$ cat config.mk
export PLATFORM = ihp-sg13g2
export DESIGN_NAME = dbg_dump_uart_tx
export DESIGN_NICKNAME = d
export VERILOG_FILES = /design/src/rtl/dbg_dump_pkg.sv /design/src/rtl/uart_tx_byte.sv /design/src/rtl/dbg_dump_uart_tx.sv
export SDC_FILE = /design/constraint.sdc
export NUM_CORES = 1
export LEC_CHECK = 0
export ABC_AREA = 1
export BUFFER_PORTS_ARGS = -buffer_cell sg13g2_buf_1
export CAP_MARGIN = 20
export CORE_MARGIN = 30
export CORE_UTILIZATION = 35
export CTS_BUF_LIST = sg13g2_buf_4
export DETAILED_ROUTE_END_ITERATION = 10
export SETUP_SLACK_MARGIN = 0.1
export SLEW_MARGIN = 20
export SYNTH_ARGS = -nofsm -noshare
export SYNTH_HDL_FRONTEND = slang
export SYNTH_SLANG_ARGS = --single-unit
$ cat constraint.sdc
create_clock -name i_clk -period 2.8 [get_ports i_clk]
set_clock_uncertainty 0.2 [all_clocks]
set_input_delay 0.42 -clock i_clk [delete_from_list [all_inputs] [get_ports i_clk]]
set_output_delay 0.42 -clock i_clk [all_outputs]
set_load 0.02 [all_outputs]
$ cat src/rtl/dbg_dump_pkg.sv
// Shared types and constants for the RAM-to-UART debug dumper.
// DBG_DUMP_ADDR_EN adds a 2-byte address prefix to every dumped word.
package dbg_dump_pkg;

  typedef enum logic [2:0] {
    IDLE,
    SYNC,
    FETCH,
    WAIT,
    SEND,
    NEXT,
    DONE
  } dump_state_t;

  localparam logic [7:0] SYNC_BYTE_DEFAULT = 8'hA5;
  localparam int         UART_FRAME_BITS   = 10;

`ifdef DBG_DUMP_ADDR_EN
  localparam int BYTES_PER_WORD = 6;
`else
  localparam int BYTES_PER_WORD = 4;
`endif

  localparam int WORD_BITS = BYTES_PER_WORD * 8;

endpackage

$ cat src/rtl/uart_tx_byte.sv
// 8N1 UART transmitter for one byte at a time; o_ready rises during the last
// stop-bit cycle so a waiting byte follows with no idle bits in between.
module uart_tx_byte
  import dbg_dump_pkg::*;
#(
  parameter int CLKS_PER_BIT = 868
) (
  input  logic       i_clk,
  input  logic       i_rst,
  input  logic       i_valid,
  input  logic [7:0] i_data,
  output logic       o_ready,
  output logic       o_tx
);

  localparam int                CNT_W     = $clog2(CLKS_PER_BIT);
  localparam logic [CNT_W-1:0]  BAUD_LAST = CNT_W'(CLKS_PER_BIT - 1);
  localparam logic [CNT_W-1:0]  BAUD_PRE  = CNT_W'(CLKS_PER_BIT - 2);
  localparam logic [3:0]        LAST_BIT  = 4'(UART_FRAME_BITS - 1);

  logic             active_reg;
  logic [3:0]       bit_idx_reg;
  logic [CNT_W-1:0] baud_cnt_reg;
  logic [8:0]       shift_reg;
  logic             tx_reg;
  logic             ready_reg;

  always_ff @(posedge i_clk) begin
    if (i_rst) begin
      active_reg   <= 1'b0;
      bit_idx_reg  <= '0;
      baud_cnt_reg <= '0;
      shift_reg    <= '1;
      tx_reg       <= 1'b1;
      ready_reg    <= 1'b1;
    end else if (i_valid && ready_reg) begin
      // Stop bit is parked in shift_reg[8] so it falls out after the data bits.
      active_reg   <= 1'b1;
      bit_idx_reg  <= '0;
      baud_cnt_reg <= '0;
      shift_reg    <= {1'b1, i_data};
      tx_reg       <= 1'b0;
      ready_reg    <= 1'b0;
    end else if (active_reg) begin
      if (baud_cnt_reg == BAUD_LAST) begin
        baud_cnt_reg <= '0;
        if (bit_idx_reg == LAST_BIT) begin
          active_reg <= 1'b0;
        end else begin
          bit_idx_reg <= bit_idx_reg + 4'd1;
          tx_reg      <= shift_reg[0];
          shift_reg   <= {1'b1, shift_reg[8:1]};
        end
      end else begin
        baud_cnt_reg <= baud_cnt_reg + 1'b1;
        if (bit_idx_reg == LAST_BIT && baud_cnt_reg == BAUD_PRE) begin
          ready_reg <= 1'b1;
        end
      end
    end
  end

  assign o_ready = ready_reg;
  assign o_tx    = tx_reg;

endmodule

$ cat src/rtl/dbg_dump_uart_tx.sv
// Walks a word-aligned RAM range and streams a sync byte plus every word over UART.
// Define DBG_DUMP_ADDR_EN to prefix each word with its 16-bit address.
module dbg_dump_uart_tx
  import dbg_dump_pkg::*;
#(
  parameter int         ADDR_W       = 16,
  parameter int         CLKS_PER_BIT = 868,
  parameter logic [7:0] SYNC_BYTE    = SYNC_BYTE_DEFAULT
) (
  input  logic              i_clk,
  input  logic              i_rst,
  input  logic              i_start,
  input  logic [ADDR_W-1:0] i_start_addr,
  input  logic [ADDR_W-1:0] i_end_addr,
  output logic              o_mem_rd_en,
  output logic [ADDR_W-1:0] o_mem_addr,
  input  logic [31:0]       i_mem_rd_data,
  output logic              o_tx,
  output logic              o_busy,
  output logic              o_done
);

  localparam logic [ADDR_W-1:0] ALIGN_MASK = ~ADDR_W'(3);
  localparam logic [ADDR_W-1:0] WORD_STEP  = ADDR_W'(4);

  dump_state_t          state_reg;
  logic [ADDR_W-1:0]    cur_addr_reg;
  logic [ADDR_W-1:0]    end_addr_reg;
  logic [ADDR_W-1:0]    mem_addr_reg;
  logic                 rd_en_reg;
  logic                 busy_reg;
  logic                 done_reg;
  logic [WORD_BITS-1:0] shift_reg;
  logic [2:0]           bytes_left_reg;
  logic                 tx_valid_reg;

  logic                 tx_valid;
  logic [7:0]           tx_data;
  logic                 tx_ready;
  logic [WORD_BITS-1:0] word_next;

`ifdef DBG_DUMP_ADDR_EN
  assign word_next = {16'(cur_addr_reg), i_mem_rd_data};
`else
  assign word_next = i_mem_rd_data;
`endif

  // The first byte of a word goes straight from the RAM port so the start bit
  // leaves on the WAIT edge; the uart is always idle at that point.
  always_comb begin
    tx_valid = tx_valid_reg;
    tx_data  = shift_reg[WORD_BITS-1 -: 8];
    case (state_reg)
      SYNC: tx_data = SYNC_BYTE;
      WAIT: begin
        tx_valid = 1'b1;
        tx_data  = word_next[WORD_BITS-1 -: 8];
      end
      default: ;
    endcase
  end

  always_ff @(posedge i_clk) begin
    if (i_rst) begin
      state_reg      <= IDLE;
      cur_addr_reg   <= '0;
      end_addr_reg   <= '0;
      mem_addr_reg   <= '0;
      rd_en_reg      <= 1'b0;
      busy_reg       <= 1'b0;
      done_reg       <= 1'b0;
      shift_reg      <= '0;
      bytes_left_reg <= '0;
      tx_valid_reg   <= 1'b0;
    end else begin
      case (state_reg)
        IDLE: begin
          if (i_start) begin
            cur_addr_reg   <= i_start_addr & ALIGN_MASK;
            end_addr_reg   <= i_end_addr & ALIGN_MASK;
            busy_reg       <= 1'b1;
            bytes_left_reg <= 3'd1;
            tx_valid_reg   <= 1'b0;
            state_reg      <= SYNC;
          end
        end
        SYNC: begin
          if (bytes_left_reg != 3'd0) begin
            if (!tx_valid_reg) begin
              tx_valid_reg <= 1'b1;
            end else if (tx_ready) begin
              tx_valid_reg   <= 1'b0;
              bytes_left_reg <= 3'd0;
            end
          end else if (tx_ready) begin
            if (cur_addr_reg <= end_addr_reg) begin
              rd_en_reg    <= 1'b1;
              mem_addr_reg <= cur_addr_reg;
              state_reg    <= FETCH;
            end else begin
              done_reg  <= 1'b1;
              busy_reg  <= 1'b0;
              state_reg <= DONE;
            end
          end
        end
        FETCH: begin
          rd_en_reg <= 1'b0;
          state_reg <= WAIT;
        end
        WAIT: begin
          shift_reg      <= word_next << 8;
          bytes_left_reg <= 3'(BYTES_PER_WORD - 1);
          tx_valid_reg   <= 1'b1;
          state_reg      <= SEND;
        end
        SEND: begin
          // A ready uart with nothing queued means the last stop bit just ended.
          if (tx_valid_reg) begin
            if (tx_ready) begin
              shift_reg      <= shift_reg << 8;
              bytes_left_reg <= bytes_left_reg - 3'd1;
              if (bytes_left_reg == 3'd1) tx_valid_reg <= 1'b0;
            end
          end else if (tx_ready) begin
            state_reg <= NEXT;
          end
        end
        NEXT: begin
          if (cur_addr_reg == end_addr_reg) begin
            done_reg  <= 1'b1;
            busy_reg  <= 1'b0;
            state_reg <= DONE;
          end else begin
            cur_addr_reg <= cur_addr_reg + WORD_STEP;
            mem_addr_reg <= cur_addr_reg + WORD_STEP;
            rd_en_reg    <= 1'b1;
            state_reg    <= FETCH;
          end
        end
        DONE: begin
          done_reg  <= 1'b0;
          state_reg <= IDLE;
        end
        default: state_reg <= IDLE;
      endcase
    end
  end

  uart_tx_byte #(
    .CLKS_PER_BIT(CLKS_PER_BIT)
  ) u_uart_tx_byte (
    .i_clk  (i_clk),
    .i_rst  (i_rst),
    .i_valid(tx_valid),
    .i_data (tx_data),
    .o_ready(tx_ready),
    .o_tx   (o_tx)
  );

  assign o_mem_rd_en = rd_en_reg;
  assign o_mem_addr  = mem_addr_reg;
  assign o_busy      = busy_reg;
  assign o_done      = done_reg;

endmodule

==> flow_summary.yaml <==
worst_setup_path:
  endpoint: "shift_reg[8]"
  reg2reg_setup_slack_ns: 0.80
  cp_max_fo: 8
  startpoint: "state_reg[0]"
  start_kind: "register"
  worstPathRequired_ns: 2.78
  worstSetupPathType: "register to register"
  worstSetupEndpointType: "register"
  r2r_start: "state_reg[0]"
  reg2reg_to: "shift_reg[8]"
  cp.arrival_ns: 1.98
  r2r_cells: 11
floorplanning:
  start_util: 0.354
  dieArea_sq_um: 53700
  io_pins: 87
  die_h_um: 232
  tapCellCount: 0
  rows: 45
  fp.dieW_um: 232
  core_area_sq_um: 29100
placed_design:
  port_buffers: 80
  dp_hpwl_um: 16600
  dp.cells: 922
  place_congestion: 0.543
clocking:
  cts_root_buf: "buf_4"
  max-clock-path-buffers: 2
  htree_levels: 4
  post-cts-setup-buffers: 0
  ctsHoldBuffers: 0
  clkSinkCount: 101
  cts.clk_slew.worst_paths_ns: 0.06
  clkLatencyLatePin_ns: 0.30
  numCtsBuffers: 17
  cts_tree: "done"
  post_cts_resized: 0
logic_synthesis:
  yosys_warnings: 1
  synth_cells: 738
  synth_seq_cells: 101
  syn_area_per_cell_sq_um: 14.0
  yosysSeqAreaShare: 0.480
  ys_types: 29
  syn_area_sq_um: 10300
cells_and_area:
  drive_above_1_share: 0.0453
  antenna_cells: 0
  nets: 1008
  area_growth_pct: 15.0
  instances_no_fill: 950
  layout_common_cells: "buf_1 (126), nor2_1 (115), a21oi_1 (105)"
  fill_cells: 1912
  largest_register_ffs: 24
  layout_commonest_cell: "buf_1"
timing:
  slew_violations: 0
  setup_viol: 0
  fin_crit_sh: 0.713
  hold_viol_final: 0
  worstMarginPinSlew_ns: 0.351
  rsz0062_at_grt: "no"
  final.setup.tns_ns: 0
  fmax_mhz: 501
  layout_min_cycle_time_ns: 2.00
  slew_headroom: 0.860
  drv_fanout: 1
grt:
  antenna_found_initial: 0
  grt_pass1_wl_um: 32800
  grt_max_degree: 17
  grt_overflow_total: 0
  track_usage: 0.0523
  grt_pass1_vias: 5286
drt:
  postRouteAntennaNets: 0
  first_pass_iters: 5
  highest_layer: "Metal5"
  wl_metal2_um: 10600
  wl_per_cell_um: 21.5
  routed_via_density: 5.38
  dr_wl_metal4_um: 349
  wl_metal3_um: 9490
  vias: 5109
  drt-initial-drc-count: 203
  drt-total-wl_um: 20500
  drc: 0
power_and_ir_drop:
  p_leak_uw: 1.10
  cellPowerDensity_nw_per_um2: 395
  ir_drop_uv: 4090
job:
  maxCapViolCount: 0
status:
  status: "finished, violations left"
  violations: "max-fanout violations"
min_path:
  hold_class: "register to register"
logic make-up after synthesis:
kind of cell,Yosys count,share of synthesized area
buffers and inverters,117,0.0807
other,2,0.00141
xor gates and xnor gates,6,0.00844
and+or+nand+nor,311,0.249
AOI/OAI and AO/OA,201,0.181
DFF,101,0.480
report_power, final:
group	switching (uW)	internal, uW	total (uW)
sequential	191	2490	2680
combinational	934	508	1440
clock	329	234	564
metal layers:
metal,vias up,global-route usage
Metal5,-,0
Metal4,4,0
Metal3,58,0.0855
Metal2,2203,0.128
Metal1,2844,-
synthesized netlist by cell type, drive strengths merged:
cell	instances	area [sq um]
xor2	1	14.5
o21ai	77	699
a21o	3	38.1
tiehi	1	7.26
xnor2	5	72.6
a21oi	105	953
nand2	78	581
nand3	19	172
nor2b	28	254
tielo	1	7.26
nand2b	8	72.6
nor3	35	354
inv	74	425
nand4	15	163
nor4	4	43.5
buf	43	408
a22oi	16	174
and2	1	9.07
dfrbpq	101	4950
nor2	122	911
nand3b	1	12.7
layout make-up:
type,instances,area (sq um),share of cell area
sequential,101,4950,0.417
timing repair buffer,126,914,0.0771
inverter,74,425,0.0358
multi-input combinational,518,4520,0.381
clock buffer,17,247,0.0208
clock inverter,11,59.9,0.00505
tie,103,748,0.0630
metrics by stage:
stage	power (uW)	hold slack, ns	cell area (sq um)	utilization	setup slack (ns)
finish	4690	0.100	11900	0.407	0.803
global route	5030	0.0507	11900	0.407	0.533
CTS	4740	0.0789	11900	0.407	0.780
detailed placement	4170	0.0894	11600	0.397	0.791
global placement	4150	0.0847	11600	0.397	0.808
floorplan	3800	0.0767	11100	-	1.26
worst min path at each step:
stage / end / startpoint / slack [ns] / depth (start not counted)
floorplan: end_addr_reg[5] / end_addr_reg[5] / 0.08 / 2
global placement: o_done / o_done / 0.08 / 2
detailed placement: o_done / o_done / 0.09 / 2
CTS: shift_reg[10] / i_mem_rd_data[2] / 0.08 / 3
global route: shift_reg[12] / i_mem_rd_data[4] / 0.05 / 3
finish: o_done / o_done / 0.10 / 2
critical path, stage by stage, from the launching register on:
cell      delay, ns
dfrbpq_1       0.21
inv_2          0.05
nor2_2         0.13
nand2_1        0.22
inv_2          0.10
buf_1          0.16
nor2_1         0.06
nor2_1         0.20
buf_1          0.22
inv_1          0.19
a22oi_1        0.11
nor2_1         0.05
(Power assumes the default switching activity.)
